===== src/rtl/xor_checksum_4bit_pkg.sv =====
// rtl/xor_checksum_4bit_pkg.sv - shared constants and state encoding for the nibble checksum
// Purpose: nibble width, default frame geometry and FSM state encoding shared by
//          xor_checksum_4bit and its xor_4bit combine element.
// Ports:   none (package)
package xor_checksum_4bit_pkg;

  localparam int NIBBLE_W      = 4;
  localparam int DEF_FRAME_LEN = 8;
  localparam int DEF_CNT_W     = 4;

  typedef enum logic {
    ST_ACCUM = 1'b0,
    ST_DONE  = 1'b1
  } state_t;

endpackage


===== src/rtl/xor_checksum_4bit_comb.sv =====
// rtl/xor_checksum_4bit_comb.sv - xor_4bit combine element
// Purpose: purely combinational 4-bit XOR, z = x ^ y.
// Ports:   x, y  in  NIBBLE_W  operands
//          z     out NIBBLE_W  result
module xor_4bit
  import xor_checksum_4bit_pkg::*;
(
  input  logic [NIBBLE_W-1:0] x,
  input  logic [NIBBLE_W-1:0] y,
  output logic [NIBBLE_W-1:0] z
);

  assign z = x ^ y;

endmodule


===== src/rtl/xor_checksum_4bit.sv =====
// rtl/xor_checksum_4bit.sv - streaming XOR-fold nibble checksum with word count
// Purpose: folds a frame of 4-bit words (closed by in_last or FRAME_LEN words) into
//          one registered {out_sum, out_count} result on a valid/ready output port.
// Ports:   clk, rst (sync, active-high)
//          in_valid/in_ready/in_data[3:0]/in_last   word stream in
//          out_valid/out_ready/out_sum[3:0]/out_count[CNT_W-1:0]   result out
module xor_checksum_4bit
  import xor_checksum_4bit_pkg::*;
#(
  parameter int FRAME_LEN = DEF_FRAME_LEN,
  parameter int CNT_W     = DEF_CNT_W
) (
  input  logic                clk,
  input  logic                rst,
  input  logic                in_valid,
  output logic                in_ready,
  input  logic [NIBBLE_W-1:0] in_data,
  input  logic                in_last,
  output logic                out_valid,
  input  logic                out_ready,
  output logic [NIBBLE_W-1:0] out_sum,
  output logic [CNT_W-1:0]    out_count
);

  localparam logic [CNT_W-1:0] FRAME_LEN_C = CNT_W'(FRAME_LEN);

  state_t              state;
  state_t              state_next;
  logic [NIBBLE_W-1:0] acc;
  logic [NIBBLE_W-1:0] acc_next;
  logic [CNT_W-1:0]    cnt;
  logic [CNT_W-1:0]    cnt_inc;
  logic                accept;
  logic                close;
  logic                out_fire;

  xor_4bit u_comb (
    .z (acc_next),
    .x (acc),
    .y (in_data)
  );

  assign cnt_inc = cnt + 1'b1;

  always_comb begin
    in_ready   = (state == ST_ACCUM) && !rst;
    accept     = in_valid && in_ready;
    // in_last on the FRAME_LEN-th word still yields exactly one close
    close      = accept && (in_last || (cnt_inc == FRAME_LEN_C));
    out_fire   = (state == ST_DONE) && out_valid && out_ready;
    state_next = state;
    case (state)
      ST_ACCUM: if (close)    state_next = ST_DONE;
      ST_DONE:  if (out_fire) state_next = ST_ACCUM;
      default:                state_next = ST_ACCUM;
    endcase
  end

  always_ff @(posedge clk) begin
    if (rst) begin
      state <= ST_ACCUM;
    end else begin
      state <= state_next;
    end
  end

  always_ff @(posedge clk) begin
    if (rst) begin
      acc       <= '0;
      cnt       <= '0;
      out_valid <= 1'b0;
      out_sum   <= '0;
      out_count <= '0;
    end else begin
      if (accept) begin
        if (close) begin
          out_sum   <= acc_next;
          out_count <= cnt_inc;
          out_valid <= 1'b1;
          acc       <= '0;
          cnt       <= '0;
        end else begin
          acc <= acc_next;
          cnt <= cnt_inc;
        end
      end
      // accept and out_fire are mutually exclusive: they need different states
      if (out_fire) begin
        out_valid <= 1'b0;
      end
    end
  end

endmodule


===== config.mk =====
export PLATFORM = ihp-sg13g2
export DESIGN_NAME = xor_checksum_4bit
export DESIGN_NICKNAME = d
export VERILOG_FILES = /design/src/rtl/xor_checksum_4bit_pkg.sv /design/src/rtl/xor_checksum_4bit_comb.sv /design/src/rtl/xor_checksum_4bit.sv
export SDC_FILE = /design/constraint.sdc
export NUM_CORES = 1
export LEC_CHECK = 0
export BUFFER_PORTS_ARGS = -buffer_cell sg13g2_buf_2
export CORE_AREA = 20 20 83 86
export DETAILED_ROUTE_END_ITERATION = 12
export DIE_AREA = 0 0 103 106
export MAX_ROUTING_LAYER = Metal4
export PLACE_DENSITY = 0.78
export SLEW_MARGIN = 15
export SYNTH_ARGS = -nofsm -noshare
export SYNTH_HDL_FRONTEND = slang
export SYNTH_SLANG_ARGS = --single-unit

===== constraint.sdc =====
create_clock -name clk -period 1.4 [get_ports clk]
set_clock_uncertainty 0.1 [all_clocks]
set_input_delay 0.28 -clock clk [delete_from_list [all_inputs] [get_ports clk]]
set_output_delay 0.28 -clock clk [all_outputs]
set_load 0.02 [all_outputs]

Word-level counts from Yosys, hierarchy flattened
Index checks and enable logic that the tools add are counted.
{"block": "op_classes", "shift": 0, "add_sub_neg": 1, "multipliers": 0, "n_mux": 5, "n_eq_ne": 1, "reduce_logical": 9, "magnitude_cmp": 0, "n_div": 0, "n_bitwise": 2}
{"operator": "4-bit 2-to-1 mux", "count": 2}
{"operator": "1-bit logical AND", "count": 5}
{"operator": "4-bit by 1-bit adder with 4-bit output (second input constant)", "count": 1}
{"operator": "4-bit equality test (second input constant)", "count": 1}
{"operator": "4-bit bitwise XOR", "count": 1}
{"operator": "1-bit 2-to-1 mux", "count": 2}
{"operator": "1-bit one-hot mux with 2 select lines", "count": 1}
{"operator": "2-bit AND reduction", "count": 1}
{"operator": "2-bit OR reduction", "count": 1}
{"operator": "1-bit logical NOT", "count": 1}
{"operator": "1-bit logical OR", "count": 1}
{"operator": "1-bit inverter", "count": 1}
{"block": "totals", "n_memories": 0, "latchBits": 0, "ff_bits": 18, "romBits": 0, "out_inout_bits": 10, "mem_bits_rw": 0, "inputBits": 9}

Logic depth before layout (Yosys ltp)
Gate-level depths: netlist of run 1.
{"block": "logic_depth", "ltp_word": 6, "depth_mapped": 7, "depth_no_buf": 4}

Modules after synthesis
Synthesis of run 1 repeated with hierarchy kept, for this count alone.
{"block": "hier_totals", "cells_unflattened": 93, "area_unflattened_um2": 1667.4}
{"mod": "xor_checksum_4bit", "seq_area_each_um2": 881.8, "instances": 1, "area_each_um2": 1609.3, "cells_each": 89}
{"mod": "xor_4bit", "seq_area_each_um2": 0.0, "instances": 1, "area_each_um2": 58.1, "cells_each": 4}

Worst setup path after synthesis of run 1
Ideal clock, no wire load.
{"block": "synth_path", "path_type": "input -> register", "from": "input rst", "to": "register cnt[2]", "t_required_ns": 1.174, "path_slack_ns": 0.288, "setup_ns": 0.126, "stages": 7, "t_arrival_ns": 0.886, "cell_sequence": "buf_8 nor2_2 and2_1 buf_8 buf_8 nand3_1 a21oi_1"}
{"block": "synth_via", "elab_chain_cells": 5}
{"element": "start, declared", "line": "xor_checksum_4bit.sv:14", "source": "input logic rst,"}
{"element": "1-bit logical NOT *", "line": "xor_checksum_4bit.sv:46", "source": "in_ready = (state == ST_ACCUM) && !rst;"}
{"element": "1-bit logical AND *", "line": "xor_checksum_4bit.sv:46"}
{"element": "via in_ready", "line": "xor_checksum_4bit.sv:16", "source": "output logic in_ready,"}
{"element": "1-bit logical AND *", "line": "xor_checksum_4bit.sv:47", "source": "accept = in_valid && in_ready;"}
{"element": "1-bit logical AND", "line": "xor_checksum_4bit.sv:49", "source": "close = accept && (in_last || (cnt_inc == FRAME_LEN_C));"}
{"element": "4-bit 2-to-1 mux", "line": "xor_checksum_4bit.sv:76", "source": "if (close) begin"}
{"element": "end signal, assigned", "line": "xor_checksum_4bit.sv:84", "source": "cnt <= cnt_inc;"}
{"element": "end, declared", "line": "xor_checksum_4bit.sv:31", "source": "logic [CNT_W-1:0] cnt;"}
Mark *: on every way through the listed nets, which the timed path passes. The rest lies on a longest branch.
A chain may end at the register's enable or synchronous reset.

Worst setup path in the final report of run 1
{"block": "layout_path", "from": "register cnt[1]", "to": "register out_sum[0]"}
{"block": "layout_via", "elab_chain_cells": 5}
{"element": "4-bit by 1-bit adder with 4-bit output", "line": "xor_checksum_4bit.sv:43", "source": "assign cnt_inc = cnt + 1'b1;"}
{"element": "4-bit equality test", "line": "xor_checksum_4bit.sv:49"}
{"element": "1-bit logical OR", "line": "xor_checksum_4bit.sv:49"}
{"element": "1-bit logical AND", "line": "xor_checksum_4bit.sv:49"}
{"element": "2-bit AND reduction (no source line)"}
{"element": "end signal, assigned", "line": "xor_checksum_4bit.sv:77", "source": "out_sum <= acc_next;"}
{"element": "end, declared", "line": "xor_checksum_4bit.sv:21", "source": "output logic [NIBBLE_W-1:0] out_sum,"}
No other way between the ends.

==> results of run 1 <==
## through the flow
stage	total power [mW]	util [%]	setup WS, ns
6_report	0.9976	54.23	0.2276
5_1_grt	1.038	54.23	0.05649
4_1_cts	1.005	54.23	0.2383
3_5_place_dp	0.8186	52.74	0.1849
3_3_place_gp	0.8160	52.74	0.2032
2_1_floorplan	0.8013	-	0.2878
## routing by layer
layer | global-route usage [%] | routed length, µm | vias to the layer above
Metal1 | - | - | 450
Metal2 | 11.86 | 1703 | 347
Metal3 | 6.122 | 1162 | 19
Metal4 | 0 | 94 | 0
Metal5 | - | 0 | -
## critical path, stage by stage (launching register included)
cell	delay, ns
dfrbpq_1	0.25
nand3_1	0.16
o21ai_1	0.16
buf_1	0.19
a21oi_1	0.10
nor3_1	0.09
## layout make-up
type,count,area share [%]
tie cells,18,6.383
multi-input cells,74,35.37
flip-flops and latches,18,43.09
clock buffers,5,2.216
inverters,3,0.7979
clock inverters,2,0.5319
repair buffers,28,11.61
## final timing paths
check          endpoint        from
max          out_sum[0]      cnt[1]
min               state         rst
max reg2reg  out_sum[0]      cnt[1]
min reg2reg  out_sum[1]  out_sum[1]
## sequential cells by signal (all words and copies together) (netlist names)
register / cells
acc: 4
out_sum: 4
state: 1
cnt: 4
out_valid: 1
out_count: 4
## cell usage after synthesis, types with 3 or more instances
cell type | instances | area (µm²)
nand2_1 | 4 | 29.03
o21ai_1 | 7 | 63.50
nor2b_1 | 8 | 72.58
buf_8 | 5 | 117.9
nor4_1 | 4 | 43.55
nor3_1 | 8 | 72.58
a22oi_1 | 5 | 54.24
inv_1 | 3 | 16.33
a21oi_1 | 15 | 136.1
dfrbpq_1 | 18 | 881.8
nand3_1 | 7 | 63.50
nor2_1 | 3 | 21.77
## logic make-up after synthesis
group	Yosys count	share of synthesized area (%)
AOI/OAI and AO/OA	29	15.86
and+or+nand+nor	43	23.10
buffers and inverters	11	9.564
DFF	18	49.45
other	1	0.4070
xor gates and xnor gates	2	1.628
## power groups by stage
stage	clock network [mW]	registers, mW	logic [mW]
after floorplan	0	0.736	0.0656
after global placement	0	0.731	0.0850
after detailed placement	0	0.731	0.0871
after CTS	0.198	0.719	0.0873
after global routing	0.221	0.719	0.0983
final	0.191	0.720	0.0871
==> key figures, run 1 <==
Status
  • Status: finished, final reports clean

Synthesis
  • Yosys warns: 1
  • Mapped cell area: 1784 µm²
  • Synth Register Bits: 18
  • Cell variety after synth: 25
  • Avg Inst Size Synth: 17.15 µm²
  • Primary FF master, synth: dfrbpq_1
  • Register area share after synthesis: 49.45%
  • Cell count after synthesis: 104

Final layout
  • Commonest non-fill, non-tap cells in the layout: 24 x buf_2, 18 x dfrbpq_1, 18 x tiehi
  • Final nets: 157
  • Register area: 881.8 µm²
  • Most common cell after layout, fill and taps aside: buf_2
  • Filler cells: 242
  • Area growth, synth to finish: 14.75%
  • Multi-input gate area: 723.9 µm²
  • # diodes: 0
  • Post-layout instance area: 2047 µm²
  • Share of cells above drive strength 1: 19.59%
  • Final cell count without fillers: 148

Floorplan
  • Die ar.: 10920 µm²
  • FP Rows: 16
  • Die X: 103 µm
  • Starting Density: 47.26%
  • Core Area: 3774 µm²
  • Die Ht: 106 µm
  • I/O pin count: 19
  • N_taps: 0

Timing
  • Fmax: 853.0 MHz
  • Endpoints failing hold: 0
  • Slew Limit Fails: 0
  • Setup TNS: 0 ns
  • Setup violations, final: 0
  • Crit path time final: 1.172 ns
  • Fin Hold WS: 0.1643 ns
  • Rel. slew slack: 93.39%
  • Worst-Margin Slew: 0.1657 ns
  • Max-fanout violation count: 0
  • RSZ-0062 raised after global routing: no
  • Tcrit/Tclk final: 83.74%

Clock tree
  • Clock Root Buffer: buf_2
  • Setup Buffers After CTS: 0
  • Post-cts gate resize count: 0
  • Reg clk slew, reported paths: 0.05 ns
  • Worst skew pair latency: 0.20 ns
  • Clk buf depth: 2
  • Hold_buf cts: 0
  • H-tree depth: 2
  • CTS Sinks: 18
  • Total CTS buffers: 5
  • TritonCTS clock tree: done

Placement
  • RD Place Congestion: 0.5815
  • DP Cell Count: 141
  • Port Buffer Count: 18
  • Dpl hpwl: 2317 µm
  • Post-DP Area: 1990 µm²

Flow run
  • Maxcap violations: 0

Power
  • Combinational share of power: 8.7%
  • P_int: 0.8210 mW
  • Switching part of the total: 17.69%
  • Clk pwr share: 19.1%
  • Sequential power share: 72.1%
  • Power Density: 487.4 nW/µm²
  • VDD IR max: 2853 µV
  • Leak pwr: 111.3 nW
  • Switching power: 0.1764 mW

GRT
  • GRT Overall Usage: 6.010%
  • Gr ovfl total: 0
  • Initial antenna violation count: 0
  • First-pass GRT wire length: 5061 µm
  • Largest net degree at the start of global routing: 9
  • Vias in the first global route: 852

Worst setup path
  • Startpoint types: flop
  • Setup CP Type: reg -> reg
  • Critical path arrival: 1.13 ns
  • Worst Reg-to-Reg Cells: 5
  • Worst endpoint required time: 1.36 ns
  • R2R Setup Slk: 0.23 ns
  • Critical Path Fanout Max: 7
  • Worst setup EP type: flop

Routing
  • Vias: 816
  • DRC viols: 0
  • Vias per cell: 5.514
  • Post-route ant nets: 0
  • Number of iterations in the first detailed-routing pass: 4
  • WL per Instance: 20.00 µm
  • DR iter-0 viols: 85
  • Total Routed Length: 2960 µm

Min path
  • Hold WC Path Type: in -> reg
  • Min-Delay Path Depth: 2
Power figures use the tool's default switching activity.
==> run 2, diff against run 1 <==
--- a/config.mk
+++ b/config.mk
@@ -5,6 +5,7 @@
 export SDC_FILE = /design/constraint.sdc
 export NUM_CORES = 1
 export LEC_CHECK = 0
+export ABC_AREA = 1
 export BUFFER_PORTS_ARGS = -buffer_cell sg13g2_buf_2
 export CORE_AREA = 20 20 83 86
 export DETAILED_ROUTE_END_ITERATION = 12
==> constraint.sdc (replaced) <==
create_clock -name clk -period 1.05 [get_ports clk]
set_clock_uncertainty 0.1 [all_clocks]
set_input_delay 0.21 -clock clk [delete_from_list [all_inputs] [get_ports clk]]
set_output_delay 0.21 -clock clk [all_outputs]
set_load 0.02 [all_outputs]
==> run 2 against run 1 <==
- sequential share of layout area down 1.9 points
- critical path depth up 2
- area after synthesis down 5.0%
- clock-buffer cell count unchanged
- worst hold slack worse by 0.017 ns
- clock power up 31%
- first-iteration DRC count down 78%
- final cell count up 10%
==> key figures, run 2 <==
Clock tree
  • Hold_buf cts: 0 (unchanged)
  • CTS Sinks: 18 (unchanged)
  • H-tree depth: 2 (unchanged)
  • TritonCTS clock tree: done
  • Clk buf depth: 2 (unchanged)
  • Worst skew pair latency: 0.19 ns (about the same)
  • Total CTS buffers: 5 (unchanged)
  • Clock Root Buffer: buf_2
  • Reg clk slew, reported paths: 0.06 ns (about the same)

Min path
  • Min-Delay Path Depth: 3 (+1)
  • Startpoint of the worst hold path: rst
  • WHS Endpoint: state
  • Hold WC Path Type: in -> reg

Final layout
  • # diodes: 0 (unchanged)
  • Post-layout instance area: 2150 µm² (+5.1%)
  • Post-layout util: 56.97% (+2.7 points)
  • Commonest non-fill, non-tap cells in the layout: 24 x buf_2, 20 x nand2_1, 18 x tiehi
  • Most common cell after layout, fill and taps aside: buf_2
  • Share of cells above drive strength 1: 26.99% (+7.4 points)
  • Area growth, synth to finish: 26.87%
  • Multi-input gate area: 731.2 µm² (+1.0%)
  • Register area: 885.4 µm² (+0.41%)
  • Final nets: 172 (+9.6%)
  • Filler cells: 231 (-4.5%)

GRT
  • Largest net degree at the start of global routing: 9 (unchanged)
  • Gr ovfl total: 0 (unchanged)
  • First-pass GRT wire length: 4809 µm (-5.0%)
  • Vias in the first global route: 844 (-0.94%)
  • GRT Overall Usage: 5.820% (-0.19 points)
  • Initial antenna violation count: 0 (unchanged)

Routing
  • DRC viols: 0 (unchanged)
  • Post-route ant nets: 0 (unchanged)
  • Vias per cell: 4.969 (-9.9%)
  • Vias: 810 (-0.74%)
  • DR iter-0 viols: 19 (-78%)
  • Total Routed Length: 3038 µm (+2.6%)
  • Number of iterations in the first detailed-routing pass: 4 (unchanged)
  • WL per Instance: 18.64 µm (-6.8%)

Floorplan
  • Die ar.: 10920 µm² (unchanged)
  • Core Area: 3774 µm² (unchanged)
  • FP Rows: 16 (unchanged)
  • Starting Density: 44.90% (-2.4 points)
  • Die X: 103 µm (unchanged)
  • Die Ht: 106 µm (unchanged)
  • N_taps: 0 (unchanged)
  • I/O pin count: 19 (unchanged)

Worst setup path
  • Worst path cell trace: nand2_2 > nor2b_2 > nand2_2 > nand2_2 > nand2_2 > buf_1 > a21oi_1
  • Crit-path slowest cell: dfrbpq_2
  • Critical path arrival: 0.98 ns (-0.15 ns)
  • Critical Path Fanout Max: 8 (+1)
  • Delay-heaviest family, CP: simple AND/OR/NAND/NOR gates
  • Worst setup EP type: flop
  • Max incr delay on CP: 0.20 ns (-0.05 ns)
  • Startpoint types: flop
  • Worst setup startpoint: cnt[1]
  • CP Buf/Inv Count: 1 (unchanged)
  • R2R Setup Slk: 0.04 ns (-0.19 ns)
  • Reg2Reg Launch Point: cnt[1]
  • Worst endpoint required time: 1.02 ns (-0.34 ns)
  • R2R Path End: out_valid
  • Worst Reg-to-Reg Cells: 7 (+2)
  • Cell repeated most along the worst path: nand2_2
  • Setup CP Type: reg -> reg

Timing
  • Worst-Margin Slew: 0.1767 ns (+0.01105 ns)
  • Setup violations, final: 0 (unchanged)
  • Max-fanout violation count: 0 (unchanged)
  • Crit path time final: 1.009 ns (-0.1631 ns)
  • Slew Limit Fails: 0 (unchanged)
  • Final WS setup: 0.04067 ns (-0.1869 ns)
  • RSZ-0062 raised after global routing: yes
  • Endpoints failing hold: 0 (unchanged)
  • Fmax: 990.8 MHz (+16%)
  • Rel. slew slack: 92.95% (-0.44 points)
  • Tcrit/Tclk final: 96.13% (+12 points)

Power
  • Power Density: 629.6 nW/µm² (+29%)
  • VDD IR max: 6020 µV (+110%)
  • Total design power: 1.354 mW (+36%)
  • Leak pwr: 107.6 nW (-3.3%)

Synthesis
  • Yosys warns: 1 (unchanged)
  • Cell count after synthesis: 111 (+6.7%)
  • Register area share after synthesis: 52.03% (+2.6 points)
  • Top-count cell post-synth: nand2_1
  • Primary FF master, synth: dfrbpq_1
  • Synth Register Bits: 18 (unchanged)
  • Avg Inst Size Synth: 15.27 µm² (-11%)
  • Cell taking the most area after synthesis: dfrbpq_1
  • Synth top area cells: dfrbpq_1 52%, nand2_1 11%, a21oi_1 5.9%
  • Mapped cell area: 1695 µm² (-5.0%)
  • Cell variety after synth: 21 (-16%)
  • Top cells by count, synth: 26 x nand2_1, 18 x dfrbpq_1, 11 x a21oi_1, 11 x inv_1
  • Synth top area share: 52.03% (+2.6 points)

Placement
  • DP Worst Slack: 0.007070 ns (-0.1778 ns)
  • Dpl hpwl: 2325 µm (+0.34%)
  • RD Place Congestion: 0.5915 (+1.7%)
  • Port Buffer Count: 18 (unchanged)
  • Post-DP Area: 2034 µm² (+2.2%)

Flow run
  • Maxcap violations: 0 (unchanged)

Status
  • Status: finished, final reports clean
-- run 2: cell types whose count changed in the layout (fill, tap and decap cells not counted), sizes merged, moves of 4 or more --
cell and delta:
inv +10, nor4 -4, nor3 -8, xor2 +4, a21oi -5, nand2b +6, nand2 +24, a22oi -5
o21ai -6
-- run 2: kinds of logic (layout without fill, tap and decap cells) --
kind of cell,Yosys count,count (layout),synth area share [%]
buffers and inverters,15,50,6.210
DFF,18,18,52.03
xor gates and xnor gates,6,6,5.139
and+or+nand+nor,58,58,28.91
AOI/OAI and AO/OA,13,13,7.281
other,1,18,0.4283
-- run 2: report_power, final --
part,switching [mW],internal [mW]
logic,0.0784,0.0598
clock network,0.150,0.100
registers,0.00888,0.956
-- run 2: cell type report --
| cell class | count | share of cell area, % |
|---|---|---|
| Clock inverter | 2 | 0.5063 |
| Clock buffer | 5 | 2.110 |
| Inverter | 13 | 3.629 |
| Tie cell | 18 | 6.076 |
| Sequential cell | 18 | 41.18 |
| Multi-Input combinational cell | 77 | 34.01 |
| Timing Repair Buffer | 30 | 12.49 |
-- run 2: how the worst max path moves through the flow --
stage	endpoint	slack (ns)	depth (start not counted)
final	out_valid	0.04	7
after global routing	out_sum[1]	-0.04	8
after CTS	out_sum[0]	0.03	8
after detailed placement	cnt[1]	0.007	7
after global placement	cnt[1]	0.05	7
after floorplan	out_count[3]	0.05	6
-- run 2: worst min-delay path, cell delays in order --
cell and delay (ns):
buf_2 0.06, buf_1 0.10, a21oi_1 0.04
-- run 2: per-layer routing --
metal | vias to the layer above | track usage, % | wire length (µm)
Metal3 | 21 | 5.398 | 1134
Metal2 | 341 | 12.23 | 1809
Metal4 | 0 | 0 | 95
Metal5 | - | - | 0
Metal1 | 448 | - | -
-- run 2: metrics by stage --
stage	hold slack, ns	cells	TNS, ns
final	0.1477	163	0
after floorplan	0.1939	128	0
after detailed placement	0.2031	155	0
after CTS	0.1376	162	0
after global placement	0.1904	155	0
after global routing	0.1364	163	-0.2619
-- run 2: timing repair --
item / in CTS / in global routing
endpoints found under the setup margin: 0 / 11
gates resized for setup: 0 / 12
setup buffers: 0 / 1
endpoints found under the hold margin: 0 / 0
==> run 3, diff against run 2 <==
--- a/config.mk
+++ b/config.mk
@@ -7,11 +7,15 @@
 export LEC_CHECK = 0
 export ABC_AREA = 1
 export BUFFER_PORTS_ARGS = -buffer_cell sg13g2_buf_2
-export CORE_AREA = 20 20 83 86
+export CELL_PAD_IN_SITES_DETAIL_PLACEMENT = 1
+export CELL_PAD_IN_SITES_GLOBAL_PLACEMENT = 2
+export CORE_ASPECT_RATIO = 0.75
+export CORE_MARGIN = 20
+export CORE_UTILIZATION = 31
 export DETAILED_ROUTE_END_ITERATION = 12
-export DIE_AREA = 0 0 103 106
 export MAX_ROUTING_LAYER = Metal4
-export PLACE_DENSITY = 0.78
+export PLACE_DENSITY = 0.85
+export RECOVER_POWER = 25
 export SLEW_MARGIN = 15
 export SYNTH_ARGS = -nofsm -noshare
 export SYNTH_HDL_FRONTEND = slang
==> run 3 against run 2 <==
- global-route usage down 0.17 points
- fmax down 1.1%
- critical path depth up 2
- die area up 19%
- flip-flop and latch count unchanged
- worst hold slack better by 0.044 ns
- routed wire length up 17%
- total power up 7.5%
- clock-buffer cell count unchanged
- clock power up 39%
- sequential power about the same
==> key figures, run 3 (same netlist as run 2, synthesis figures left out) <==
Final layout
  • Share of cells above drive strength 1: 21.95% (-5.0 points)
  • Area growth, synth to finish: 27.19%
  • Commonest non-fill, non-tap cells in the layout: 23 x nand2_1, 18 x tiehi, 17 x dfrbpq_1, 17 x buf_2
  • Most common cell after layout, fill and taps aside: nand2_1
  • # diodes: 0 (unchanged)
  • Post-layout util: 41.95% (-15 points)
  • Final nets: 173 (+0.58%)

Worst setup path
  • Worst path cell trace: nand2_2 > nor2b_2 > nand2_2 > nand2_2 > nand2_2 > buf_2 > nand2_1 > nand2_1 > nor2b_1
  • Reg2Reg Launch Point: cnt[0]
  • Worst endpoint required time: 1.02 ns (about the same)
  • Crit-path slowest cell: dfrbpq_1
  • R2R Setup Slk: 0.03 ns (about the same)
  • Startpoint types: flop
  • R2R Path End: out_sum[2]
  • Setup CP Type: reg -> reg
  • Critical Path Fanout Max: 4 (-4)
  • Critical path arrival: 0.99 ns (about the same)
  • Max incr delay on CP: 0.19 ns (about the same)
  • Worst setup EP type: flop
  • Worst Reg-to-Reg Cells: 9 (+2)
  • Cell repeated most along the worst path: nand2_2

Status
  • Status: finished, final reports clean

Timing
  • Slew Limit Fails: 0 (unchanged)
  • Setup violations, final: 0 (unchanged)
  • Fmax: 980.3 MHz (-1.1%)
  • Tcrit/Tclk final: 97.15% (+1.0 points)
  • Setup TNS: 0 ns (unchanged)
  • Crit path time final: 1.020 ns (+0.01076 ns)
  • Rel. slew slack: 93.41% (+0.46 points)
  • Final WS setup: 0.02990 ns (-0.01076 ns)
  • Fin Hold WS: 0.1914 ns (+0.04363 ns)
  • Worst-Margin Slew: 0.1653 ns (-0.01145 ns)
  • RSZ-0062 raised after global routing: yes
  • Max-fanout violation count: 0 (unchanged)
  • Endpoints failing hold: 0 (unchanged)

Routing
  • DR iter-0 viols: 25 (+6)
  • Total Routed Length: 3541 µm (+17%)
  • DRC viols: 0 (unchanged)
  • Post-route ant nets: 0 (unchanged)
  • Number of iterations in the first detailed-routing pass: 4 (unchanged)
  • Vias: 816 (+0.74%)
  • Vias per cell: 4.976 (+0.13%)
  • WL per Instance: 21.59 µm (+16%)

Clock tree
  • Reg clk slew, reported paths: 0.04 ns (-0.02 ns)
  • Total CTS buffers: 5 (unchanged)
  • CTS Sinks: 18 (unchanged)
  • H-tree depth: 2 (unchanged)
  • Worst skew pair latency: 0.19 ns (about the same)
  • Clk buf depth: 2 (unchanged)
  • Clock Root Buffer: buf_4
  • TritonCTS clock tree: done

Min path
  • Startpoint of the worst hold path: rst
  • WHS Endpoint: cnt[2]
  • Min-Delay Path Depth: 3 (unchanged)
  • Hold WC Path Type: in -> reg

Floorplan
  • Die Ht: 104.0 µm (-1.9%)
  • Starting Density: 32.98% (-12 points)
  • N_taps: 0 (unchanged)
  • Die ar.: 13040 µm² (+19%)
  • FP Rows: 16 (unchanged)
  • Core Area: 5138 µm² (+36%)
  • Die X: 125.4 µm (+22%)
  • I/O pin count: 19 (unchanged)

GRT
  • Gr ovfl total: 0 (unchanged)
  • Vias in the first global route: 920 (+9.0%)
  • GRT Overall Usage: 5.654% (-0.17 points)
  • First-pass GRT wire length: 5738 µm (+19%)
  • Largest net degree at the start of global routing: 9 (unchanged)
  • Initial antenna violation count: 0 (unchanged)

Placement
  • Dpl hpwl: 2915 µm (+25%)
  • RD Place Congestion: 0.5802 (-1.9%)
  • Port Buffer Count: 18 (unchanged)
  • DP Worst Slack: -0.03013 ns (-0.03720 ns)

Power
  • Leak pwr: 177.0 nW (+64%)
  • VDD IR max: 7702 µV (+28%)
  • Power Density: 675.1 nW/µm² (+7.2%)

Flow run
  • Maxcap violations: 0 (unchanged)
-- run 3: cell types whose count changed in the layout (fill, tap and decap cells not counted), sizes merged --
cell | before | now
buf | 35 | 36
-- run 3: what timing repair did --
action	in CTS	in global routing
resized for setup	2	4
hold buffers	0	0
endpoints found under the setup margin	7	12
setup buffers	0	1
-- run 3: cell type report --
type | count | area, µm²
clock buffer | 5 | 72.58
clock inverter | 2 | 10.89
fill | 391 | 2983
inverter | 13 | 74.39
multi-input combinational | 77 | 711.2
sequential | 18 | 883.6
tie | 18 | 130.6
timing repair buffer | 31 | 272.2
-- run 3: critical path: cells and delay by family (launching register included) --
kind	cells	cell delay, ns
simple gates	8	0.50
flops	1	0.19
buf+inv	1	0.10
-- run 3: worst max-delay path by stage --
stage | startpoint | endpoint | slack, ns | cells after the start
global placement | rst | out_sum[3] | 0.02 | 6
finish | cnt[0] | out_sum[2] | 0.03 | 9
CTS | cnt[0] | out_sum[3] | 0.009 | 6
detailed placement | rst | out_sum[2] | -0.03 | 9
floorplan | rst | out_count[3] | 0.05 | 6
global route | state | out_sum[2] | -0.05 | 8
-- run 3: per-stage QoR --
stage	area, µm²	std cells	total power, mW
2_1_floorplan	1818	128	1.062
3_3_place_gp	2043	156	1.110
3_5_place_dp	2043	156	1.115
4_1_cts	2132	163	1.464
5_1_grt	2156	164	1.523
6_report	2156	164	1.455
-- run 3: metal layers --
layer | up-vias | GRT usage [%] | wire, µm
Metal1 | 450 | - | -
Metal3 | 8 | 6.269 | 1471
Metal5 | - | - | 0
Metal2 | 358 | 10.48 | 2030
Metal4 | 0 | 0 | 39
-- run 3: power breakdown --
part | internal [mW] | total [mW] | switching [mW]
Sequential | 0.959 | 0.968 | 0.00910
Combinational | 0.0568 | 0.138 | 0.0809
Clock | 0.181 | 0.349 | 0.168
Total | 1.20 | 1.46 | 0.258
